$ cat src/rtl/awg_key_ctrl.sv
// awg_key_ctrl: front-panel parameter controller for the signal generator.
// Debounces four raw push-keys, generates step events (with press-and-hold
// auto-repeat for up/dn), and runs the WAVE/FREQ/AMP/PHASE field editor.
// Ports:
//   clk, rst                         clock, synchronous active-high reset
//   key_sel/key_up/key_dn/key_run    raw active-high keys
//   state        [4:0]   waveform code (0 saw, 1 tri, 2 sqr, 3 sin, 10 off)
//   state_freq   [11:0]  frequency word
//   state_amp    [7:0]   amplitude word
//   state_phase  [7:0]   phase word
//   field        [1:0]   field being edited (0 WAVE, 1 FREQ, 2 AMP, 3 PHASE)
//   upd                  one-cycle pulse when state/freq/amp/phase changes
module awg_key_ctrl #(
  parameter logic [19:0] DEB_CYC   = 20'd500000,
  parameter logic [23:0] HOLD_CYC  = 24'd5000000,
  parameter logic [23:0] REP_CYC   = 24'd1000000,
  parameter logic [11:0] FREQ_STEP = 12'd1,
  parameter logic [11:0] FREQ_MIN  = 12'd1,
  parameter logic [11:0] FREQ_MAX  = 12'd4095,
  parameter logic [11:0] FREQ_DEF  = 12'd1
) (
  input  logic        clk,
  input  logic        rst,
  input  logic        key_sel,
  input  logic        key_up,
  input  logic        key_dn,
  input  logic        key_run,
  output logic [4:0]  state,
  output logic [11:0] state_freq,
  output logic [7:0]  state_amp,
  output logic [7:0]  state_phase,
  output logic [1:0]  field,
  output logic        upd
);

  localparam int unsigned NKEY  = 4;
  localparam int unsigned K_SEL = 0;
  localparam int unsigned K_UP  = 1;
  localparam int unsigned K_DN  = 2;
  localparam int unsigned K_RUN = 3;

  localparam logic [4:0] ST_OFF  = 5'd10;

  localparam logic [1:0] F_WAVE  = 2'd0;
  localparam logic [1:0] F_FREQ  = 2'd1;
  localparam logic [1:0] F_AMP   = 2'd2;
  localparam logic [1:0] F_PHASE = 2'd3;

  logic [NKEY-1:0] key_raw, sync1, sync2;
  logic [NKEY-1:0] deb, deb_q, blk, rise;
  logic [19:0]     deb_cnt [NKEY];
  logic [23:0]     hold_cnt [2];
  logic [1:0]      rep, rep_fire;
  logic            ev_sel, ev_up, ev_dn, ev_run;

  logic [4:0]  state_n;
  logic [11:0] freq_n;
  logic [7:0]  amp_n, phase_n;
  logic [1:0]  field_n, prev_wave, prev_n, wave_n;
  logic [12:0] freq_up13, freq_dn13;
  logic        upd_n;

  assign key_raw = {key_run, key_dn, key_up, key_sel};

  // Two-flop synchroniser; left unreset so a key held through reset stays visible.
  always_ff @(posedge clk) begin
    sync1 <= key_raw;
    sync2 <= sync1;
  end

  // Per-key debounce. After reset each key is blocked until it has been seen
  // released for DEB_CYC cycles, so a key held through reset needs a re-press.
  always_ff @(posedge clk) begin
    if (rst) begin
      deb   <= '0;
      deb_q <= '0;
      blk   <= '1;
      for (int i = 0; i < NKEY; i++) deb_cnt[i] <= '0;
    end else begin
      deb_q <= deb;
      for (int i = 0; i < NKEY; i++) begin
        if (blk[i]) begin
          if (sync2[i]) begin
            deb_cnt[i] <= '0;
          end else if (deb_cnt[i] == DEB_CYC - 20'd1) begin
            blk[i]     <= 1'b0;
            deb_cnt[i] <= '0;
          end else begin
            deb_cnt[i] <= deb_cnt[i] + 20'd1;
          end
        end else if (sync2[i] != deb[i]) begin
          if (deb_cnt[i] == DEB_CYC - 20'd1) begin
            deb[i]     <= sync2[i];
            deb_cnt[i] <= '0;
          end else begin
            deb_cnt[i] <= deb_cnt[i] + 20'd1;
          end
        end else begin
          deb_cnt[i] <= '0;
        end
      end
    end
  end

  assign rise = deb & ~deb_q;

  // Auto-repeat for up (0) and dn (1): hold_cnt equals cycles held since the
  // debounced rise; first repeat at HOLD_CYC, then every REP_CYC.
  always_comb begin
    rep_fire = '0;
    for (int i = 0; i < 2; i++) begin
      rep_fire[i] = deb[K_UP+i] &&
                    (rep[i] ? (hold_cnt[i] == REP_CYC - 24'd1) : (hold_cnt[i] == HOLD_CYC));
    end
  end

  always_ff @(posedge clk) begin
    if (rst) begin
      rep <= '0;
      for (int i = 0; i < 2; i++) hold_cnt[i] <= '0;
    end else begin
      for (int i = 0; i < 2; i++) begin
        if (!deb[K_UP+i]) begin
          rep[i]      <= 1'b0;
          hold_cnt[i] <= '0;
        end else if (rep_fire[i]) begin
          rep[i]      <= 1'b1;
          hold_cnt[i] <= '0;
        end else begin
          hold_cnt[i] <= hold_cnt[i] + 24'd1;
        end
      end
    end
  end

  assign ev_sel = rise[K_SEL];
  assign ev_up  = rise[K_UP] | rep_fire[0];
  assign ev_dn  = rise[K_DN] | rep_fire[1];
  assign ev_run = rise[K_RUN];

  // Field FSM and parameter update; up/dn act on the field before any advance.
  always_comb begin
    field_n   = field;
    state_n   = state;
    freq_n    = state_freq;
    amp_n     = state_amp;
    phase_n   = state_phase;
    prev_n    = prev_wave;
    wave_n    = ev_up ? state[1:0] + 2'd1 : state[1:0] - 2'd1;
    freq_up13 = {1'b0, state_freq} + {1'b0, FREQ_STEP};
    freq_dn13 = {1'b0, state_freq} - {1'b0, FREQ_STEP};

    if (ev_sel) begin
      case (field)
        F_WAVE:  field_n = F_FREQ;
        F_FREQ:  field_n = F_AMP;
        F_AMP:   field_n = F_PHASE;
        default: field_n = F_WAVE;
      endcase
    end

    if (ev_run) begin
      if (state == ST_OFF) begin
        state_n = {3'b000, prev_wave};
      end else if (state < 5'd4) begin
        prev_n  = state[1:0];
        state_n = ST_OFF;
      end
    end else if (ev_up != ev_dn) begin
      case (field)
        F_WAVE: begin
          if (state != ST_OFF) state_n = {3'b000, wave_n};
        end
        F_FREQ: begin
          if (ev_up)
            freq_n = (freq_up13 > {1'b0, FREQ_MAX}) ? FREQ_MAX : freq_up13[11:0];
          else
            freq_n = (freq_dn13[12] || freq_dn13[11:0] < FREQ_MIN) ? FREQ_MIN : freq_dn13[11:0];
        end
        F_AMP: begin
          if (ev_up && state_amp != 8'hFF) amp_n = state_amp + 8'd1;
          if (ev_dn && state_amp != 8'h00) amp_n = state_amp - 8'd1;
        end
        default: begin
          phase_n = ev_up ? state_phase + 8'd1 : state_phase - 8'd1;
        end
      endcase
    end

    upd_n = (state_n != state) || (freq_n != state_freq) ||
            (amp_n != state_amp) || (phase_n != state_phase);
  end

  always_ff @(posedge clk) begin
    if (rst) begin
      field       <= F_WAVE;
      state       <= 5'd0;
      state_freq  <= FREQ_DEF;
      state_amp   <= 8'hFF;
      state_phase <= 8'd0;
      prev_wave   <= 2'd0;
      upd         <= 1'b0;
    end else begin
      field       <= field_n;
      state       <= state_n;
      state_freq  <= freq_n;
      state_amp   <= amp_n;
      state_phase <= phase_n;
      prev_wave   <= prev_n;
      upd         <= upd_n;
    end
  end

endmodule
$ cat config.mk
export PLATFORM = ihp-sg13g2
export DESIGN_NAME = awg_key_ctrl
export DESIGN_NICKNAME = d
export VERILOG_FILES = /design/src/rtl/awg_key_ctrl.sv
export SDC_FILE = /design/constraint.sdc
export NUM_CORES = 1
export LEC_CHECK = 0
export BUFFER_PORTS_ARGS = -buffer_cell sg13g2_buf_2
export CORE_ASPECT_RATIO = 0.75
export CORE_MARGIN = 20
export CORE_UTILIZATION = 61
export DETAILED_ROUTE_END_ITERATION = 12
export PLACE_DENSITY = 0.82
export SLEW_MARGIN = 20
export SYNTH_ARGS = -nofsm -noshare
export SYNTH_HDL_FRONTEND = slang
export SYNTH_SLANG_ARGS = --single-unit
$ cat constraint.sdc
create_clock -name clk -period 1.95 [get_ports clk]
set_input_delay 0 -clock clk [delete_from_list [all_inputs] [get_ports clk]]
set_output_delay 0 -clock clk [all_outputs]
set_load 0.02 [all_outputs]
==> impl_metrics.ini, run 1 <==
[finish]
n_antenna_cell = 0
area_growth_pct = 17.8
nets = 1355
drive_above_1_share_pct = 8.73
stdcell_count = 1351

[power]
switchingPower_mw = 1.27
pwr-share-clk_pct = 40.6
seqPwrFrac_pct = 58.3
p_int_mw = 7.65
power_leakage_nw = 579
powerDensity_mw_per_mm2 = 421
p_sw_share_pct = 14.3
pwr-share-comb_pct = 1.1
max-vdd-ir-drop_v = 0.0180

[logic_synthesis]
ys.flop_type = dfrbpq_1
synth_area_per_cell_um2 = 16.8
yosys_warnings = 1
synth_top_area_share_pct = 51.1
synth_area_mm2 = 0.0180
ys_seq_area_share_pct = 51.1
yosysMostFrequentCell = dfrbpq_1
yosys.area.top_type = dfrbpq_1
syn_inst = 1075
yosys-top-cells-count = 188 x dfrbpq_1, 172 x nor2_1, 88 x nand2_1, 71 x xor2_1, 61 x xnor2_1
synth.area.top_cells = dfrbpq_1 51%, nor2_1 6.9%, xor2_1 5.7%
yosys_register_bits = 188
ys_types = 35

[sta]
period_share_pct = 96.6
finalClockSkew_ps = 9.05
hold_viol = 0
setup_viol = 0
fin_hold_ws_ps = 91.8
clock.fmax_mhz = 531
slew_headroom_pct = 83.4
tightest_slew_ps = 417
slew_violations = 0
min_period_ps = 1880
drv_fanout = 1

[die]
die_x_um = 238
fp.coreArea_mm2 = 0.0285
tap_cells = 0
num_rows = 38
ios = 42
die_y_um = 189
die_area_mm2 = 0.0450
initial_utilization_pct = 63.3

[clock_tree]
clock_path_buffers = 3
clkTransAtPathRegs_ps = 30
htree_levels = 5
clock-sinks = 188
cts_tree = done
cts_made_buffers = 49
clockRootBuffer = buf_8
clk_latency_ps = 380

[setup_path]
path_buf_inv = 1
end_kind = flip-flop
max_stage_delay_ps = 260
worst-setup-path-type = flip-flop to flip-flop
critical-path-slowest-cell = a221oi_1
cp-start-kind = flip-flop
critPathMaxFanout = 8
cp_top_family = simple AND/OR/NAND/NOR gates
crit_chain = nor3_2 -> and4_1 -> nand4_1 -> or3_1 -> a221oi_1 -> buf_2 -> or4_1 -> nor3_1 -> mux2_1
crit_arrival_ps = 2140
required_ps = 2210

[run]
maxCapViolations = 0

[route]
wl_per_cell_um = 21.1
wirelength_mm = 28.4
num_vias = 7592
drt_iter0_drc = 428
drtPass1Iterations = 5
wl_metal2_mm = 15.4
metal4RoutedLength_um = 626
remaining_drc_errors = 0
wl_metal3_mm = 12.4
viasPerCell = 5.62
postRouteAntennaNets = 0

[min_path]
worstHoldPathType = input pin to flip-flop

[place]
hpwl_mm = 21.0
dp.cells = 1284
io_buffers = 41
gp_congestion = 0.492

[grt]
grt_antenna_before_repair = 0
grt_pass1_vias = 7725
overflow = 0
grt_pass1_wl_mm = 46.5
grt_usage_pct = 8.44
grt_max_degree = 17

[run_status]
status = complete, but fails checks
failed_checks = max-fanout violations
cell type report:
| cell class | instances | area [µm²] |
|---|---|---|
| tie | 188 | 1360 |
| timing repair buffer | 111 | 982 |
| sequential | 188 | 9210 |
| multi-input combinational | 772 | 7920 |
| clock buffer | 49 | 1500 |
| clock inverter | 4 | 21.8 |
| fill | 1224 | 7260 |
| inverter | 39 | 212 |
power groups by stage:
stage               clock network [mW]  logic (mW)  registers [mW]
floorplan                            0      0.0675            5.24
global route                      3.84       0.116            5.20
global placement                     0      0.0841            5.25
finish                            3.62      0.0990            5.20
CTS                               3.66      0.0921            5.20
detailed placement                   0      0.0851            5.25
cells in the final DEF (no fill, tap or decap), drive strengths merged:
cell type,synthesis,final
nand2,88,88
and4,16,16
tiehi,1,188
nand2b,13,13
o21ai,41,41
xor2,71,71
nor4,32,32
buf,75,155
dlygate4sd3,0,5
and3,18,18
xnor2,61,61
nand3b,3,3
nor3,28,28
mux2,14,14
nand4,31,31
a221oi,16,16
a21oi,30,30
or3,9,9
a22oi,8,8
or4,5,5
nand3,48,48
inv,39,43
nor2b,12,12
nor2,177,177
and2,31,31
dfrbpq,188,188
a21o,6,6
or2,14,14
path summary, 6_finish.rpt:
check        cells past startpoint            to  slack, ps             from
max reg2reg                      9  state_amp[3]         70  hold_cnt[1][20]
min                              2      sync1[3]         90          key_run
min reg2reg                      0      sync2[3]        190         sync1[3]
max                              9  state_amp[3]         70  hold_cnt[1][20]
metrics by stage:
step | TNS (ps) | util [%] | instance area (µm²) | setup slack, ps | total power [mW]
after global routing | -153 | 74.5 | 21200 | -35.3 | 9.16
final | 0 | 74.5 | 21200 | 66.9 | 8.93
after CTS | 0 | 74.1 | 21100 | 34.4 | 8.96
after floorplan | 0 | - | 19400 | 265 | 5.31
after detailed placement | 0 | 68.5 | 19500 | 36.7 | 5.33
after global placement | 0 | 68.5 | 19500 | 131 | 5.33
metal layers:
layer   global-route usage, %  up-vias  share of wire, %
Metal5                      0        -                 0
Metal4                 0.0581        0               2.2
Metal2                   21.1     3321                54
Metal3                   13.5      138                44
Metal1                      -     4133                 -
what timing repair did:
| action | 4_1_cts | 5_1_grt |
|---|---|---|
| hold buffers | 5 | 0 |
| resized for setup | 0 | 11 |
| setup endpoints to repair | 0 | 28 |
| setup buffers | 0 | 9 |
| endpoints found under the hold margin | 11 | 0 |
cell families after synthesis:
family                 Yosys count  synth area share (%)
AND/OR/NAND/NOR                525                  26.0
flip-flops                     188                  51.1
XOR/XNOR                       132                  10.6
buffers and inverters          114                  5.00
AO/OA/AOI/OAI                  101                  5.83
multiplexers                    14                  1.41
other                            1                0.0403
sequential cells by signal, summed over array words and instances (netlist names), 4 cells and up:
signal / cells
state_phase: 8
sync1: 4
deb: 4
deb_q: 4
sync2: 4
deb_cnt: 80
state_freq: 12
state_amp: 8
blk: 4
hold_cnt: 48
state: 5
No activity file was read; power rests on OpenSTA's default activity.
==> run 2: changes to the inputs <==
--- a/config.mk
+++ b/config.mk
@@ -6,11 +6,14 @@
 export NUM_CORES = 1
 export LEC_CHECK = 0
 export BUFFER_PORTS_ARGS = -buffer_cell sg13g2_buf_2
+export CELL_PAD_IN_SITES_DETAIL_PLACEMENT = 0
+export CELL_PAD_IN_SITES_GLOBAL_PLACEMENT = 2
 export CORE_ASPECT_RATIO = 0.75
 export CORE_MARGIN = 20
-export CORE_UTILIZATION = 61
+export CORE_UTILIZATION = 42
+export CTS_CLUSTER_DIAMETER = 100
 export DETAILED_ROUTE_END_ITERATION = 12
-export PLACE_DENSITY = 0.82
+export PLACE_DENSITY_LB_ADDON = 0.1
 export SLEW_MARGIN = 20
 export SYNTH_ARGS = -nofsm -noshare
 export SYNTH_HDL_FRONTEND = slang
==> run 2 against run 1 <==
- the run still ends with max-fanout violations unresolved
- design area is 1.1% higher
- register-to-register slack better by 96 ps
- wire length is 1.6% higher
- die area is 36% higher
- worst hold slack worse by 4.5 ps
- worst setup slack better by 96 ps
- sequential power hardly changed
- fmax is 5.4% higher
- sequential share of layout area is 0.46 points lower
- largest cell class unchanged
- largest power group unchanged
==> impl_metrics.ini, run 2 (synthesis results as in run 1) <==
[run]
maxCapViolations = 0

[route]
viasPerCell = 5.45
wl_metal3_mm = 14.6
drtPass1Iterations = 4
top_layer = Metal4
remaining_drc_errors = 0
wirelength_mm = 28.9
drt_iter0_drc = 297
wl_metal2_mm = 13.9
wl_per_cell_um = 20.9
num_vias = 7525
metal4RoutedLength_um = 351
postRouteAntennaNets = 0

[grt]
grt_usage_pct = 6.38
grt_max_degree = 17
grt_antenna_before_repair = 0
overflow = 0
grt_pass1_wl_mm = 47.2
grt_pass1_vias = 7909

[min_path]
worstHoldPathType = input pin to flip-flop

[die]
die_y_um = 219
ios = 42
num_rows = 46
tap_cells = 0
initial_utilization_pct = 43.4
fp.coreArea_mm2 = 0.0415
die_area_mm2 = 0.0612
die_x_um = 279

[place]
gp_congestion = 0.466
io_buffers = 41
pre_cts_ws_ps = -81.4
hpwl_mm = 21.6
dp.cells = 1307

[clock_tree]
clkTransAtPathRegs_ps = 30
cts_made_buffers = 49
cts_tree = done
htree_levels = 5
clock-sinks = 188
clockRootBuffer = buf_8
clk_latency_ps = 380
clock_path_buffers = 3

[setup_path]
critPathMaxFanout = 8
worst-setup-path-type = flip-flop to flip-flop
crit_arrival_ps = 2040
required_ps = 2200
cp-start-kind = flip-flop
end_kind = flip-flop

[finish]
drive_above_1_share_pct = 8.76
largest_register_ff_count = 80
stdcell_count = 1381
nets = 1385
n_antenna_cell = 0
area_growth_pct = 19.0
multi_input_area_mm2 = 0.00793
reg_top3 = deb_cnt x80, hold_cnt x48, state_freq x12
fill_cells = 2377
top_register = deb_cnt
final-seq-area_mm2 = 0.00921
final_core_util_pct = 51.7
mostFrequentLayoutCells = 188 x dfrbpq_1, 188 x tiehi, 171 x nor2_1, 88 x nand2_1, 84 x buf_1

[power]
p_total_mw = 8.94
power_leakage_nw = 1350
powerDensity_mw_per_mm2 = 417
max-vdd-ir-drop_v = 0.0118

[sta]
slew_headroom_pct = 84.6
setup_viol = 0
slew_violations = 0
hold_viol = 0
min_period_ps = 1790
tightest_slew_ps = 386
period_share_pct = 91.6
drv_fanout = 1
finalClockSkew_ps = 4.83
clock.fmax_mhz = 560
fin_hold_ws_ps = 87.3
layout_setup_ws_ps = 163

[run_status]
failed_checks = max-fanout violations
status = complete, but fails checks
## run 2: changes by cell type in the layout (fill, tap and decap cells not counted), sizes merged
cell,before,now
buf,155,185
## run 2: cell type report
class | instances | area share, %
Sequential cell | 188 | 43.0
Multi-Input combinational cell | 772 | 37.0
Clock inverter | 4 | 0.102
Tie cell | 188 | 6.36
Timing Repair Buffer | 141 | 5.58
Inverter | 39 | 0.990
Clock buffer | 49 | 7.01
## run 2: power by group
group,switching (mW),internal (mW)
clock,1.20,2.44
sequential,0.00935,5.19
combinational,0.0755,0.0204
## run 2: what timing repair did
item	CTS	global route
hold buffers	5	0
endpoints found under the setup margin	12	31
resized for setup	0	10
setup buffers	1	15
pin swaps	1	8
endpoints found under the hold margin	12	0
## run 2: routing by layer
layer	vias up	global-route usage, %
Metal1	4177	-
Metal2	3274	13.6
Metal3	74	12.0
Metal4	0	0
Metal5	-	0
## run 2: final timing paths
path,startpoint,slack (ps),cells past startpoint,to
setup / recovery,hold_cnt[1][1],160,10,state_amp[4]
hold reg to reg,sync1[3],190,0,sync2[3]
setup reg to reg,hold_cnt[1][1],160,10,state_amp[4]
hold / removal,key_sel,90,2,sync1[0]
## run 2: stage by stage
stage / TNS, ps / area, µm²
2_1_floorplan: 0 / 19400
3_3_place_gp: 0 / 19700
3_5_place_dp: -668 / 19700
4_1_cts: 0 / 21300
5_1_grt: -0.215 / 21400
6_report: 0 / 21400
## run 2: critical path, cell delays in order (launching register included)
cell,delay [ps]
dfrbpq_1,220
nor4_2,150
and4_1,190
a21oi_1,100
or3_2,260
buf_1,90
a21oi_1,100
buf_8,120
mux2_1,150
nor3_1,100
mux2_1,180
==> run 3: changes to the inputs <==
--- a/config.mk
+++ b/config.mk
@@ -10,7 +10,8 @@
 export CELL_PAD_IN_SITES_GLOBAL_PLACEMENT = 2
 export CORE_ASPECT_RATIO = 0.75
 export CORE_MARGIN = 20
-export CORE_UTILIZATION = 42
+export CORE_UTILIZATION = 43
+export CTS_BUF_LIST = sg13g2_buf_4 sg13g2_buf_8
 export CTS_CLUSTER_DIAMETER = 100
 export DETAILED_ROUTE_END_ITERATION = 12
 export PLACE_DENSITY_LB_ADDON = 0.1
==> run 3 against run 2 <==
- the run still ends with max-fanout violations unresolved
- design area is 2.1% lower
- critical path depth is the same
- clock power decreased by 19%
- critical endpoint is now upd
- count of clock-buffer cells in the layout unchanged
- global-route usage about the same
- sequential cell count did not move
- worst setup slack got worse by 34 ps
- worst hold slack better by 67 ps
- utilization down 0.57 points
- clock skew grew 2.2 ps
- wire length down 1.4%
- register-to-register slack worse by 30 ps
==> impl_metrics.ini, run 3 (synthesis results as in run 1) <==
[setup_path]
worst-setup-path-type = flip-flop to flip-flop
timing.rr.end = upd
critPathMaxFanout = 4
cp-start-kind = flip-flop
crit_arrival_ps = 2000
end_kind = flip-flop
required_ps = 2130
rr_worst_depth = 10
r2r-start = hold_cnt[1][21]
r2r_slack_ps = 130

[sta]
finalClockSkew_ps = 7.03
period_share_pct = 93.4
clock.fmax_mhz = 549
rsz0062_at_grt = no
drv_fanout = 1
slew_violations = 0
min_period_ps = 1820
tightest_slew_ps = 418
layout_setup_ws_ps = 129
setup_viol = 0
hold_viol = 0
slew_headroom_pct = 83.3

[power]
power_leakage_nw = 1340
max-vdd-ir-drop_v = 0.00431
powerDensity_mw_per_mm2 = 392

[finish]
nets = 1370
area_growth_pct = 16.5
drive_above_1_share_pct = 9.08
largest_register_ff_count = 80
n_antenna_cell = 0
mostFrequentLayoutCells = 188 x dfrbpq_1, 188 x tiehi, 170 x nor2_1, 88 x nand2_1, 71 x xor2_1
final_core_util_pct = 51.1
reg_top3 = deb_cnt x80, hold_cnt x48, state_freq x12
top_register = deb_cnt

[route]
wirelength_mm = 28.5
metal4RoutedLength_um = 317
drt_iter0_drc = 199
viasPerCell = 5.45
wl_metal3_mm = 14.1
wl_metal2_mm = 14.1
remaining_drc_errors = 0
drtPass1Iterations = 4
postRouteAntennaNets = 0
wl_per_cell_um = 20.9
num_vias = 7449

[grt]
overflow = 0
grt_pass1_wl_mm = 46.6
grt_usage_pct = 6.34
grt_pass1_vias = 7858
grt_max_degree = 17
grt_antenna_before_repair = 0

[clock_tree]
htree_levels = 5
cts_made_buffers = 49
cts_tree = done
clkTransAtPathRegs_ps = 30
clock_path_buffers = 3
clockRootBuffer = buf_8
clock-sinks = 188
clk_latency_ps = 310

[die]
num_rows = 46
ios = 42
die_y_um = 217
tap_cells = 0
die_area_mm2 = 0.0600
initial_utilization_pct = 43.9
die_x_um = 276
fp.coreArea_mm2 = 0.0411

[run_status]
status = complete, but fails checks
failed_checks = max-fanout violations

[place]
pre_cts_ws_ps = -5.11
io_buffers = 41
gp_congestion = 0.477
hpwl_mm = 21.4

[min_path]
hold_start = key_run
worstHoldPathType = input pin to flip-flop
whs_endpoint = sync1[3]
hold_depth = 2

[run]
maxCapViolations = 0
run 3: cell count changes in the layout (fill, tap and decap cells not counted), sizes merged:
cell  previous run  this run
buf            185       170
run 3: worst max-delay path by stage:
stage | start | end
2_1_floorplan | hold_cnt[1][0] | state_amp[4]
3_3_place_gp | hold_cnt[1][21] | state_phase[4]
3_5_place_dp | hold_cnt[1][21] | state_phase[3]
6_report | hold_cnt[1][21] | upd
5_1_grt | hold_cnt[1][9] | state_phase[5]
4_1_cts | hold_cnt[1][21] | state_phase[3]
run 3: worst max-delay path, cell delays in order, from the launching register on:
cell      delay [ps]
dfrbpq_1         200
nor3_2           110
and4_1           180
nand4_1          180
or3_1            240
a221oi_1         250
buf_1            120
buf_1            100
nor3_1            60
a221oi_1         150
a21oi_1           90
run 3: timing repair:
action,CTS,global route
resized for setup,0,13
setup buffers,0,7
pin swaps,1,8
setup endpoints to repair,4,23
hold endpoints to repair,10,0
hold buffers,5,0
run 3: cell type report:
type	instances	area, µm²
clock buffer	49	1160
clock inverter	4	21.8
fill	2385	20100
inverter	39	212
multi-input combinational	772	7960
sequential	188	9210
tie	188	1360
timing repair buffer	126	1070
run 3: power breakdown:
part           total, mW  switching (mW)  internal [mW]
clock               2.94            1.09           1.85
combinational     0.0962          0.0756         0.0205
sequential          5.20         0.00848           5.19
run 3: through the flow:
| stage | power, mW | cell area (µm²) | hold slack, ps | setup TNS [ps] | std cells |
|---|---|---|---|---|---|
| 2_1_floorplan | 5.31 | 19400 | 32.2 | 0 | 1262 |
| 6_report | 8.24 | 21000 | 154 | 0 | 1366 |
| 5_1_grt | 8.49 | 21000 | 121 | 0 | 1366 |
| 4_1_cts | 8.31 | 20900 | 125 | 0 | 1359 |
| 3_3_place_gp | 5.34 | 19600 | 91.3 | 0 | 1301 |
| 3_5_place_dp | 5.33 | 19600 | 91.3 | -8.02 | 1301 |
run 3: routing by layer:
layer / GRT usage [%] / vias to the layer above / part of all wire (%)
Metal1: - / 4154 / -
Metal2: 13.8 / 3248 / 49
Metal3: 11.7 / 47 / 50
Metal4: 0 / 0 / 1.1
Metal5: 0 / - / 0
